## src/rtl/vga_timing_gen_if.sv

```systemverilog
`default_nettype none
// ============================================================================
// Module   : vga_timing_gen_if
// Purpose  : Raster timing bundle between the timing source and the pixel
//            generators / VGA connector.
// Ports    : ce           count enable, driven by the consumer side
//            hcount[10:0] current pixel column
//            vcount[9:0]  current line
//            hsync/vsync  sync levels, polarity set by the generator
//            blank        1 outside the visible area
//            line_start   1-cycle pulse when hcount wraps to 0
//            frame_start  1-cycle pulse when (hcount,vcount) wraps to (0,0)
//            frame_count  frames completed since reset
//            pixel[23:0]  test-pattern RGB
// Modports : master = timing generator, slave = consumer
// Revision : 1.0 - initial release
// ============================================================================
interface vga_timing_gen_if;
  logic        ce;
  logic [10:0] hcount;
  logic [9:0]  vcount;
  logic        hsync;
  logic        vsync;
  logic        blank;
  logic        line_start;
  logic        frame_start;
  logic [15:0] frame_count;
  logic [23:0] pixel;

  modport master (
    input  ce,
    output hcount, vcount, hsync, vsync, blank,
    output line_start, frame_start, frame_count, pixel
  );

  modport slave (
    output ce,
    input  hcount, vcount, hsync, vsync, blank,
    input  line_start, frame_start, frame_count, pixel
  );
endinterface
`default_nettype wire

```

## src/rtl/vga_timing_gen.sv

```systemverilog
`default_nettype none
// ============================================================================
// Module   : vga_timing_gen
// Purpose  : Video raster timing source. Produces hcount/vcount, sync levels,
//            blanking, line/frame pulses, a frame counter and an optional
//            colour-bar test pattern. Every output is registered and
//            describes the (hcount,vcount) presented in the same cycle.
// Ports    : clk      pixel clock
//            reset_n  asynchronous active-low reset; release is expected
//                     to be synchronous to clk
//            vif      vga_timing_gen_if.master (ce in, raster stream out)
// Options  : VGA_TIMING_TESTPAT_EN - when defined, pixel carries 8 vertical
//            colour bars; otherwise pixel is tied to zero.
// Revision : 1.0 - initial release
// ============================================================================
module vga_timing_gen #(
  parameter int H_ACTIVE = 1024,
  parameter int H_FP     = 24,
  parameter int H_SYNC   = 136,
  parameter int H_BP     = 160,
  parameter int V_ACTIVE = 768,
  parameter int V_FP     = 3,
  parameter int V_SYNC   = 6,
  parameter int V_BP     = 29,
  parameter bit SYNC_POL = 1'b0
) (
  input  wire logic       clk,
  input  wire logic       reset_n,
  vga_timing_gen_if.master vif
);

  localparam int c_H_TOTAL = H_ACTIVE + H_FP + H_SYNC + H_BP;
  localparam int c_V_TOTAL = V_ACTIVE + V_FP + V_SYNC + V_BP;

  localparam logic [10:0] c_H_LAST     = 11'(c_H_TOTAL - 1);
  localparam logic [10:0] c_H_ACT      = 11'(H_ACTIVE);
  localparam logic [10:0] c_HS_START   = 11'(H_ACTIVE + H_FP);
  localparam logic [10:0] c_HS_END     = 11'(H_ACTIVE + H_FP + H_SYNC);
  localparam logic [9:0]  c_V_LAST     = 10'(c_V_TOTAL - 1);
  localparam logic [9:0]  c_V_ACT      = 10'(V_ACTIVE);
  localparam logic [9:0]  c_VS_START   = 10'(V_ACTIVE + V_FP);
  localparam logic [9:0]  c_VS_END     = 10'(V_ACTIVE + V_FP + V_SYNC);

  logic [10:0] r_hcount;
  logic [9:0]  r_vcount;
  logic        r_hsync;
  logic        r_vsync;
  logic        r_blank;
  logic        r_line_start;
  logic        r_frame_start;
  logic [15:0] r_frame_count;
  logic [23:0] r_pixel;

  logic [10:0] w_h_next;
  logic [9:0]  w_v_next;
  logic        w_line_wrap;
  logic        w_frame_wrap;
  logic        w_hsync_act;
  logic        w_vsync_act;
  logic        w_blank_next;
  logic [23:0] w_pixel_next;

  // Next raster position; only meaningful when ce is high.
  always_comb begin
    w_h_next     = r_hcount + 11'd1;
    w_v_next     = r_vcount;
    w_line_wrap  = 1'b0;
    w_frame_wrap = 1'b0;
    if (r_hcount == c_H_LAST) begin
      w_h_next    = 11'd0;
      w_line_wrap = 1'b1;
      if (r_vcount == c_V_LAST) begin
        w_v_next     = 10'd0;
        w_frame_wrap = 1'b1;
      end else begin
        w_v_next = r_vcount + 10'd1;
      end
    end
  end

  // Levels are decoded from the next position so that, once registered,
  // they line up with the counters shown in the same cycle.
  always_comb begin
    w_hsync_act  = (w_h_next >= c_HS_START) && (w_h_next < c_HS_END);
    w_vsync_act  = (w_v_next >= c_VS_START) && (w_v_next < c_VS_END);
    w_blank_next = (w_h_next >= c_H_ACT) || (w_v_next >= c_V_ACT);
  end

`ifdef VGA_TIMING_TESTPAT_EN
  localparam int c_BAR_W = H_ACTIVE / 8;

  logic [10:0] w_bar_idx;

  always_comb begin
    w_bar_idx    = w_h_next / 11'(c_BAR_W);
    w_pixel_next = 24'h000000;
    if (!w_blank_next) begin
      case (w_bar_idx)
        11'd0:   w_pixel_next = 24'hFFFFFF;
        11'd1:   w_pixel_next = 24'hFFFF00;
        11'd2:   w_pixel_next = 24'h00FFFF;
        11'd3:   w_pixel_next = 24'h00FF00;
        11'd4:   w_pixel_next = 24'hFF00FF;
        11'd5:   w_pixel_next = 24'hFF0000;
        11'd6:   w_pixel_next = 24'h0000FF;
        default: w_pixel_next = 24'h000000;
      endcase
    end
  end
`else
  assign w_pixel_next = 24'h000000;
`endif

  // With ce low everything holds, including the levels latched at reset,
  // so a frozen raster never changes any output; only the pulses drop.
  always_ff @(posedge clk or negedge reset_n) begin
    if (!reset_n) begin
      r_hcount      <= 11'd0;
      r_vcount      <= 10'd0;
      r_hsync       <= ~SYNC_POL;
      r_vsync       <= ~SYNC_POL;
      r_blank       <= 1'b0;
      r_line_start  <= 1'b0;
      r_frame_start <= 1'b0;
      r_frame_count <= 16'd0;
      r_pixel       <= 24'h000000;
    end else if (vif.ce) begin
      r_hcount      <= w_h_next;
      r_vcount      <= w_v_next;
      r_hsync       <= w_hsync_act ? SYNC_POL : ~SYNC_POL;
      r_vsync       <= w_vsync_act ? SYNC_POL : ~SYNC_POL;
      r_blank       <= w_blank_next;
      r_line_start  <= w_line_wrap;
      r_frame_start <= w_frame_wrap;
      r_pixel       <= w_pixel_next;
      if (w_frame_wrap) begin
        r_frame_count <= r_frame_count + 16'd1;
      end
    end else begin
      r_line_start  <= 1'b0;
      r_frame_start <= 1'b0;
    end
  end

  assign vif.hcount      = r_hcount;
  assign vif.vcount      = r_vcount;
  assign vif.hsync       = r_hsync;
  assign vif.vsync       = r_vsync;
  assign vif.blank       = r_blank;
  assign vif.line_start  = r_line_start;
  assign vif.frame_start = r_frame_start;
  assign vif.frame_count = r_frame_count;
  assign vif.pixel       = r_pixel;

endmodule
`default_nettype wire

```

## src/flat_wrapper.sv

```systemverilog
// flat-port wrapper written by rule: the top's interface ports become plain ports
module vga_timing_gen_flat 
#(
  parameter int H_ACTIVE = 1024,
  parameter int H_FP     = 24,
  parameter int H_SYNC   = 136,
  parameter int H_BP     = 160,
  parameter int V_ACTIVE = 768,
  parameter int V_FP     = 3,
  parameter int V_SYNC   = 6,
  parameter int V_BP     = 29,
  parameter bit SYNC_POL = 1'b0
)
  (clk, reset_n, vif_ce, vif_hcount, vif_vcount, vif_hsync, vif_vsync, vif_blank, vif_line_start, vif_frame_start, vif_frame_count, vif_pixel);
  vga_timing_gen_if vif_i ();
  input  wire logic clk;
  input  wire logic reset_n;
  input wire logic [$bits(vif_i.ce)-1:0] vif_ce;
  output wire logic [$bits(vif_i.hcount)-1:0] vif_hcount;
  output wire logic [$bits(vif_i.vcount)-1:0] vif_vcount;
  output wire logic [$bits(vif_i.hsync)-1:0] vif_hsync;
  output wire logic [$bits(vif_i.vsync)-1:0] vif_vsync;
  output wire logic [$bits(vif_i.blank)-1:0] vif_blank;
  output wire logic [$bits(vif_i.line_start)-1:0] vif_line_start;
  output wire logic [$bits(vif_i.frame_start)-1:0] vif_frame_start;
  output wire logic [$bits(vif_i.frame_count)-1:0] vif_frame_count;
  output wire logic [$bits(vif_i.pixel)-1:0] vif_pixel;
  assign vif_i.ce = vif_ce;
  assign vif_hcount = vif_i.hcount;
  assign vif_vcount = vif_i.vcount;
  assign vif_hsync = vif_i.hsync;
  assign vif_vsync = vif_i.vsync;
  assign vif_blank = vif_i.blank;
  assign vif_line_start = vif_i.line_start;
  assign vif_frame_start = vif_i.frame_start;
  assign vif_frame_count = vif_i.frame_count;
  assign vif_pixel = vif_i.pixel;
  vga_timing_gen #(.H_ACTIVE(H_ACTIVE), .H_FP(H_FP), .H_SYNC(H_SYNC), .H_BP(H_BP), .V_ACTIVE(V_ACTIVE), .V_FP(V_FP), .V_SYNC(V_SYNC), .V_BP(V_BP), .SYNC_POL(SYNC_POL)) u_core (.clk(clk), .reset_n(reset_n), .vif(vif_i));
endmodule
```

## config.mk

```make
export PLATFORM = ihp-sg13g2
export DESIGN_NAME = vga_timing_gen_flat
export DESIGN_NICKNAME = d
export VERILOG_FILES = /design/src/rtl/vga_timing_gen_if.sv /design/src/rtl/vga_timing_gen.sv /design/src/flat_wrapper.sv
export SDC_FILE = /design/constraint.sdc
export NUM_CORES = 1
export LEC_CHECK = 0
export BUFFER_PORTS_ARGS = -buffer_cell sg13g2_buf_2
export CAP_MARGIN = 20
export CORE_UTILIZATION = 30
export CTS_CLUSTER_DIAMETER = 30
export DETAILED_ROUTE_END_ITERATION = 8
export HOLD_SLACK_MARGIN = 0.02
export SLEW_MARGIN = 20
export SYNTH_ARGS = -nofsm -noshare
export SYNTH_HDL_FRONTEND = slang
export SYNTH_SLANG_ARGS = --single-unit
```

## constraint.sdc

```tcl
create_clock -name clk -period 1.7 [get_ports clk]
set_input_delay 0.085 -clock clk [delete_from_list [all_inputs] [get_ports clk]]
set_output_delay 0.085 -clock clk [all_outputs]
set_load 0.02 [all_outputs]
```

# Yosys cells after proc, flatten, opt, wreduce, memory -nomap -nowiden
# Index checks and enable logic that the tools add are counted.
# W data, S select, Z words.
[totals] register_bits=42 input_bits=3 output_inout_bits=66 word_cells=33
[op_classes] add_sub_neg=3 magnitude_cmp=6 n_eq_ne=2 n_mux=10 reduce_logical=4
[op_table] op="$ge A11 B11 Y1 const B" n=2
[op_table] op="$ge A10 B10 Y1 const B" n=2
[op_table] op="$mux W10" n=2
[op_table] op="$add A16 B1 Y16 const B" n=1
[op_table] op="$add A11 B1 Y11 const B" n=1
[op_table] op="$eq A11 B11 Y1 const B" n=1
[op_table] op="$lt A11 B11 Y1 const B" n=1
[op_table] op="$mux W11" n=1
[op_table] op="$add A10 B1 Y10 const B" n=1
[op_table] op="$eq A10 B10 Y1 const B" n=1
[op_table] op="$lt A10 B10 Y1 const B" n=1
[op_table] op="$mux W1" n=7
[op_table] op="$logic_and A1 B1 Y1" n=2
[op_table] op="$reduce_and A2 Y1" n=1
[op_table] op="$logic_or A1 B1 Y1" n=1

# Depth between registers and ports, before layout
# Gate-level depths: netlist of run 1.
[logic_depth] word_depth=6 mapped_depth=8 ltp_nobuf=6

# Least setup slack after synthesis of run 1
# Ideal clock, no wire load.
[synth_timing] path_kind="reg-to-reg" startpoint="register u_core.r_hcount[0], in the netlist u_core.vif.hcount[0]" endpoint="register u_core.r_frame_count[9], in the netlist u_core.vif.frame_count[9]" setup_ns=0.125 arrival_time_ns=1.411 t_required_ns=1.575 setup_slack_ns=0.164 stages_incl_launch_ff=8 path_buffers=1 synth_period_minus_slack_ns=1.536 path_cell_list="dfrbpq_1 nand3_1 nor3_2 and3_1 buf_8 nand4_1 nor3_1 xor2_1"
[synth_between] elab_chain_len=3
[synth_rtl] element="start: declaration" line="vga_timing_gen.sv:44" text="logic [10:0] r_hcount;"
[synth_rtl] element="start signal: assignment" line="vga_timing_gen.sv:128" text="r_hcount <= w_h_next;"
[synth_rtl] element="$eq A11 B11 Y1" line="vga_timing_gen.sv:69" text="if (r_hcount == c_H_LAST) begin"
[synth_rtl] element="$mux W1" line="vga_timing_gen.sv:69"
[synth_rtl] element="$reduce_and A2 Y1 (no line)"
[synth_rtl] element="end signal: assignment" line="vga_timing_gen.sv:137" text="r_frame_count <= r_frame_count + 16'd1;"
[synth_rtl] element="end: declaration" line="vga_timing_gen.sv:51" text="logic [15:0] r_frame_count;"
# No other way between the ends.
# A chain may end at the register's enable or synchronous reset.

# Worst setup path in the final report of run 1
[layout_timing] startpoint="register u_core.r_hcount[9], in the netlist u_core.vif.hcount[9]" endpoint="register u_core.r_frame_count[15], in the netlist u_core.vif.frame_count[15]"
# The elaborated chain is that of the path after synthesis.

==> impl_metrics.tcl, run 1 <==
set metrics [dict create \
    synth.top_cells.by_area "sg13g2_dfrbpq_1 (50%), sg13g2_xnor2_1 (8.8%), sg13g2_buf_1 (4.8%)" \
    gp_congestion 0.522 \
    syn_inst 250 \
    drt_pass1_iterations 4 \
    final-hold-violation-count 0 \
    cp.buffers_inverters 0 \
    tightestPinTransition_ps 270 \
    area_enclosed_by_the_die_boundary_sq_um 23100 \
    wire_length_of_the_first_global_routing_pass_mm 12.5 \
    internal_power_contribution_mw 1.75 \
    setup_total_negative_slack_ps 0 \
    ys_seq_area_frac 0.500 \
    num-nets-final 324 \
    floorplan.initialDensity 0.311 \
    grt_pass1_vias 1917 \
    netlist_area_sq_um 4110 \
    core_sq_um 13200 \
    achievable-frequency_mhz 662 \
    switching_share 0.213 \
    ant_nets 0 \
    drt_first_iter_violations 81 \
    routed_wl_mm 7.96 \
    combinational_cell_fraction_of_total_power 0.132 \
    post_route_cells_drive_above_1_share 0.182 \
    ir_worst_vdd_mv 3.50 \
    rrSetupSlack_ps 190 \
    dpl.hpwl_mm 6.30 \
    n_antenna_cell 0 \
    row_count 30 \
    dr_total_vias 1813 \
    synth.ff_latch_count 42 \
    power_density_nw_per_um2 464 \
    area_growth_syn_to_layout_pct 16.3 \
    synth_simple_gate_area_share 0.246 \
    timing.final.crit_share 0.889 \
    finalClockSkew_ps 6.82 \
    drv_cap 0 \
    dpl-instance-area_sq_um 4570 \
    synth_compound_gate_area_share 0.0569 \
    grt_max_degree 9 \
    cts_inserted_buffers 9 \
    wl_per_cell_microns 24.5 \
    total_switching_power_mw 0.473 \
    timing.critical_path.from_type "flop" \
    route.detailed.drc 0 \
    relSlewSlack 0.892 \
    htree_num_levels 3 \
    cp_cell_sequence "nand3b_1 > nor3_1 > nand4_1 > nor4_2 > nand4_1 > xnor2_1" \
    io_port_bufs 44 \
    cts_num_sinks 42 \
    post_synth.cell_area_avg_sq_um 16.5 \
    detailroute.wirelength.metal4_microns 237 \
    seq_power_share 0.673 \
    fp.dieH_microns 152 \
    synth.largest_area_cell "sg13g2_dfrbpq_1" \
    tritoncts "done" \
    grt_usage 0.0477 \
    timing.setup.critical_path_class "reg2reg" \
    cts_buffer_depth 2 \
    cp-end-kind "flop" \
    detail_route.vias_per_cell 5.58 \
    finalSetupViolations 0 \
    data_arrival_time_of_the_worst_path_ps 1620 \
    share_of_total_power_in_the_clock_network 0.195 \
    post_synth_xor_area_fraction 0.109 \
    cts-root-buf "sg13g2_buf_4" \
    yosys-mux-area-fraction 0.00926 \
    clk_latency_ps 230 \
    outcome "complete, no violations" \
    hp-class "in2async" \
    fanout_violations 0 \
    static-leakage-power_nw 541 \
    overflow 0 \
    ys_types 30 \
    hold_bufs_at_cts 0 \
    n_tap_cell 0 \
    fin_crit_ps 1510 \
    metal3RoutedLength_mm 3.97 \
    worst_setup_hold_path_clk_slew_ps 50 \
    final_design_area_no_fill_sq_um 4780 \
    yosysWarningCount 1 \
    path_max_fanout 8 \
    max_stage_delay_ps 260 \
    fill_cells 873 \
    critical_path.top_delay_family "simple AND/OR/NAND/NOR gates" \
    cts_repair_resize_count 0 \
    worst_ep_required_time_ps 1810 \
    cp_common_cell "sg13g2_nand4_1" \
    rsz0062_at_grt "no" \
    yosys.area.top_type_share 0.500 \
    synth_comb_area_leader "simple AND/OR/NAND/NOR gates" \
    metal2_wire_length_mm 3.76 \
    drv_slew 0 \
    initial_antenna_violation_count 0 \
    design.portCount 69 \
    cpMaxStageDelayCell "sg13g2_nand4_1" \
    cts_setup_buffers 0 \
    die_width_microns 152 \
]
## layout by cell type, fill, tap and decap left out, types with 2 or more instances in the layout
cell,count
sg13g2_and3_1,6
sg13g2_o21ai_1,17
sg13g2_tielo,24
sg13g2_nand2_1,23
sg13g2_xnor2_1,25
sg13g2_nor3_1,9
sg13g2_a21oi_1,3
sg13g2_and2_1,5
sg13g2_and4_1,5
sg13g2_inv_1,22
sg13g2_or2_1,3
sg13g2_nor2b_1,2
sg13g2_a21o_1,3
sg13g2_buf_2,45
sg13g2_nor4_1,7
sg13g2_buf_1,20
sg13g2_nand4_1,9
sg13g2_xor2_1,6
sg13g2_nand3_1,14
sg13g2_or3_1,2
sg13g2_nor2_1,12
sg13g2_nand2b_1,4
sg13g2_nor4_2,2
sg13g2_dfrbpq_1,42
sg13g2_buf_4,10
## logic make-up after synthesis
family	Yosys count
xor+xnor	31
compound gates	24
other cells	1
flops	42
buf+inv	45
mux	2
simple gates	105
## final timing paths
| kind | start | to | depth (start not counted) |
|---|---|---|---|
| worst max register to register | u_core.vif.hcount[9] | u_core.vif.frame_count[15] | 6 |
| max in group asynchronous | reset_n | u_core.vif.vcount[6] | 3 |
| worst max-delay path | u_core.vif.hcount[9] | u_core.vif.frame_count[15] | 6 |
| worst min-delay path | reset_n | u_core.vif.line_start | 1 |
| min in group clk | vif_ce | u_core.vif.vsync | 4 |
| worst min register to register | u_core.vif.frame_count[15] | u_core.vif.frame_count[15] | 1 |
## synthesized netlist by cell type
cell type,count
sg13g2_a21o_1,3
sg13g2_a21oi_1,3
sg13g2_a221oi_1,1
sg13g2_and2_1,5
sg13g2_and3_1,6
sg13g2_and4_1,5
sg13g2_buf_1,27
sg13g2_buf_2,1
sg13g2_buf_8,1
sg13g2_dfrbpq_1,42
sg13g2_inv_1,16
sg13g2_mux2_1,1
sg13g2_mux2_2,1
sg13g2_nand2_1,23
sg13g2_nand2b_1,4
sg13g2_nand3_1,14
sg13g2_nand3b_1,1
sg13g2_nand4_1,9
sg13g2_nor2_1,12
sg13g2_nor2b_1,2
sg13g2_nor3_1,9
sg13g2_nor3_2,1
sg13g2_nor4_1,7
sg13g2_nor4_2,2
sg13g2_o21ai_1,17
sg13g2_or2_1,3
sg13g2_or3_1,2
sg13g2_tielo,1
sg13g2_xnor2_1,25
sg13g2_xor2_1,6
## flip-flops by register name, summed over array words and instances (netlist names)
signal,count
u_core.vif.blank,1
u_core.vif.frame_count,16
u_core.vif.frame_start,1
u_core.vif.hcount,11
u_core.vif.hsync,1
u_core.vif.line_start,1
u_core.vif.vcount,10
u_core.vif.vsync,1
## stage by stage
step / power [mW] / cells / setup WS, ps / utilization / hold slack, ps
final: 2.22 / 325 / 189 / 0.362 / 91.8
after floorplan: 1.69 / 273 / 164 / - / 182
after detailed placement: 1.80 / 305 / 145 / 0.346 / 275
after CTS: 2.23 / 320 / 102 / 0.358 / 80.9
after global placement: 1.80 / 305 / 185 / 0.346 / 273
after global routing: 2.32 / 325 / 12.3 / 0.362 / 70.7
## metal layers
metal   up-vias  part of all wire  GRT usage
Metal3       32              0.50     0.0832
Metal2      799              0.47      0.110
Metal4        0             0.030          0
Metal5        -                 0          0
Metal1      982                 -          -
## cell type report
| class | instances | area, sq um | area share |
|---|---|---|---|
| Multi-Input combinational cell | 162 | 1730 | 0.362 |
| Timing Repair Buffer | 66 | 568 | 0.119 |
| Tie cell | 24 | 174 | 0.0364 |
| Inverter | 16 | 87.1 | 0.0182 |
| Clock buffer | 9 | 131 | 0.0273 |
| Sequential cell | 42 | 2060 | 0.430 |
| Clock inverter | 6 | 32.7 | 0.00683 |
## power groups by stage
stage,sequential [mW],combinational (mW),clock [mW]
2_1_floorplan,1.54,0.151,0
3_3_place_gp,1.51,0.285,0
3_5_place_dp,1.51,0.283,0
4_1_cts,1.50,0.283,0.448
5_1_grt,1.51,0.326,0.490
6_report,1.49,0.293,0.433
Power figures use the tool's default switching activity.
==> run 2, diff against run 1 <==
--- a/config.mk
+++ b/config.mk
@@ -7,10 +7,13 @@
 export LEC_CHECK = 0
 export BUFFER_PORTS_ARGS = -buffer_cell sg13g2_buf_2
 export CAP_MARGIN = 20
+export CELL_PAD_IN_SITES_DETAIL_PLACEMENT = 0
+export CELL_PAD_IN_SITES_GLOBAL_PLACEMENT = 1
 export CORE_UTILIZATION = 30
 export CTS_CLUSTER_DIAMETER = 30
 export DETAILED_ROUTE_END_ITERATION = 8
 export HOLD_SLACK_MARGIN = 0.02
+export PLACE_DENSITY_LB_ADDON = 0.1
 export SLEW_MARGIN = 20
 export SYNTH_ARGS = -nofsm -noshare
 export SYNTH_HDL_FRONTEND = slang
==> run 2 against run 1 <==
Effect of this change:
- critical endpoint is now u_core.vif.frame_count[9]
- sequential power barely moved
- via count is 1.7% higher
- core utilization about the same
- maximum frequency decreased by 3.4%
- count of clock-buffer cells in the layout stayed put
==> impl_metrics.tcl, run 2 (synthesized netlist as in run 1, its figures left out) <==
set metrics [dict create \
    io_port_bufs 44 \
    achievable-frequency_mhz 639 \
    routed_wl_mm 8.61 \
    critical_path.top_delay_family "simple AND/OR/NAND/NOR gates" \
    design.portCount 69 \
    combinational_cell_fraction_of_total_power 0.131 \
    floorplan.initialDensity 0.311 \
    finalClockSkew_ps 5.74 \
    n_antenna_cell 0 \
    worstRegToRegCells 6 \
    grt_usage 0.0524 \
    detail_route.vias_per_cell 5.67 \
    internal_power_contribution_mw 1.74 \
    setup_total_negative_slack_ps 0 \
    wire_length_of_the_first_global_routing_pass_mm 13.5 \
    area_growth_syn_to_layout_pct 16.1 \
    fanout_violations 0 \
    postLayoutCoreUtil 0.361 \
    fin_hold_ws_ps 52.2 \
    die_width_microns 152 \
    drv_slew 0 \
    seq_power_share 0.670 \
    fp.dieH_microns 152 \
    wl_per_cell_microns 26.5 \
    finalSetupViolations 0 \
    dpl.hpwl_mm 6.81 \
    drv_cap 0 \
    timing.critical_path.from_type "flop" \
    ant_nets 0 \
    cts_inserted_buffers 9 \
    overflow 0 \
    worst_ep_required_time_ps 1810 \
    cpMaxStageDelayCell "sg13g2_nand4_1" \
    tightestPinTransition_ps 301 \
    worst_setup_hold_path_clk_slew_ps 50 \
    clk_latency_ps 230 \
    cts_buffer_depth 2 \
    cts_num_sinks 42 \
    n_tap_cell 0 \
    timing.critical_path.to "u_core.vif.frame_count[9]" \
    rsz0062_at_grt "no" \
    cts_repair_resize_count 0 \
    ir_worst_vdd_mv 5.85 \
    cp-end-kind "flop" \
    total_switching_power_mw 0.487 \
    hold_bufs_at_cts 0 \
    data_arrival_time_of_the_worst_path_ps 1670 \
    r2r-start "u_core.vif.vcount[4]" \
    fin_crit_ps 1560 \
    initial_antenna_violation_count 0 \
    finalPower_mw 2.23 \
    area_enclosed_by_the_die_boundary_sq_um 23100 \
    relSlewSlack 0.880 \
    largest_register_ff_count 16 \
    drt_first_iter_violations 119 \
    timing.critical_path.depth 6 \
    timing.setup.critical_path_class "reg2reg" \
    final_design_area_no_fill_sq_um 4780 \
    path_max_fanout 5 \
    gp_congestion 0.506 \
    route.detailed.drc 0 \
    cp.buffers_inverters 0 \
    row_count 30 \
    dpl-instance-area_sq_um 4610 \
    source_of_the_critical_timing_path "u_core.vif.vcount[4]" \
    num-nets-final 324 \
    share_of_total_power_in_the_clock_network 0.199 \
    post_route_cells_drive_above_1_share 0.178 \
    drt_pass1_iterations 4 \
    tritoncts "done" \
    grt_max_degree 9 \
    r2r-end "u_core.vif.frame_count[9]" \
    power_density_nw_per_um2 466 \
    static-leakage-power_nw 540 \
    switching_share 0.219 \
    layout_commonest_cell "sg13g2_buf_2" \
    cts_setup_buffers 0 \
    rrSetupSlack_ps 140 \
    layout_common_cells "sg13g2_buf_2 (44), sg13g2_dfrbpq_1 (42), sg13g2_xnor2_1 (25), sg13g2_tielo (24), sg13g2_nand2_1 (23)" \
    timing.final.crit_share 0.920 \
    cp_cell_sequence "or3_1 > nor4_2 > and3_1 > nand4_1 > nor3_1 > xor2_1" \
    outcome "complete, no violations" \
    dr_total_vias 1844 \
    hp-class "in2async" \
    htree_num_levels 3 \
    grt_pass1_vias 2047 \
    core_sq_um 13200 \
    cts-root-buf "sg13g2_buf_4" \
    final-hold-violation-count 0 \
    max_stage_delay_ps 270 \
]
## run 2: cell types whose count changed in the layout (fill, tap and decap cells not counted)
cell	change
sg13g2_buf_1	+2
sg13g2_buf_2	-1
sg13g2_buf_4	-1
sg13g2_nor2b_1	-1
sg13g2_nor2b_2	+1
## run 2: power groups by stage
stage,Combinational (mW),Sequential (mW),Clock (mW)
after global routing,0.329,1.50,0.510
after CTS,0.297,1.49,0.465
after floorplan,0.151,1.54,0
after global placement,0.300,1.51,0
after detailed placement,0.296,1.51,0
final,0.292,1.49,0.443
## run 2: stage by stage
step / cells / worst slack (ps)
3_3_place_gp: 310 / 138
5_1_grt: 325 / 4.38
3_5_place_dp: 310 / 141
4_1_cts: 325 / 126
2_1_floorplan: 273 / 164
6_report: 325 / 136
## run 2: cell type report
type | instances | area, sq um
fillers | 881 | 8450
flip-flops and latches | 42 | 2060
multi-input cells | 162 | 1740
repair buffers | 66 | 559
tie cells | 24 | 174
clock buffers | 9 | 131
inverters | 16 | 87.1
clock inverters | 6 | 32.7
## run 2: how the worst min path moves through the flow
stage | end | slack (ps) | cells past startpoint
6_report | u_core.vif.vcount[4] | 50 | 1
5_1_grt | u_core.vif.vcount[4] | 30 | 1
4_1_cts | u_core.vif.vcount[4] | 40 | 1
3_5_place_dp | u_core.vif.frame_count[15] | 270 | 1
3_3_place_gp | u_core.vif.frame_count[15] | 280 | 1
2_1_floorplan | u_core.vif.blank | 180 | 0
## run 2: per-layer routing
layer   global-route usage  wire, microns  share of wire
Metal2               0.119           4300           0.50
Metal4                   0             72         0.0084
Metal5                   0              8        0.00093
Metal3              0.0932           4230           0.49
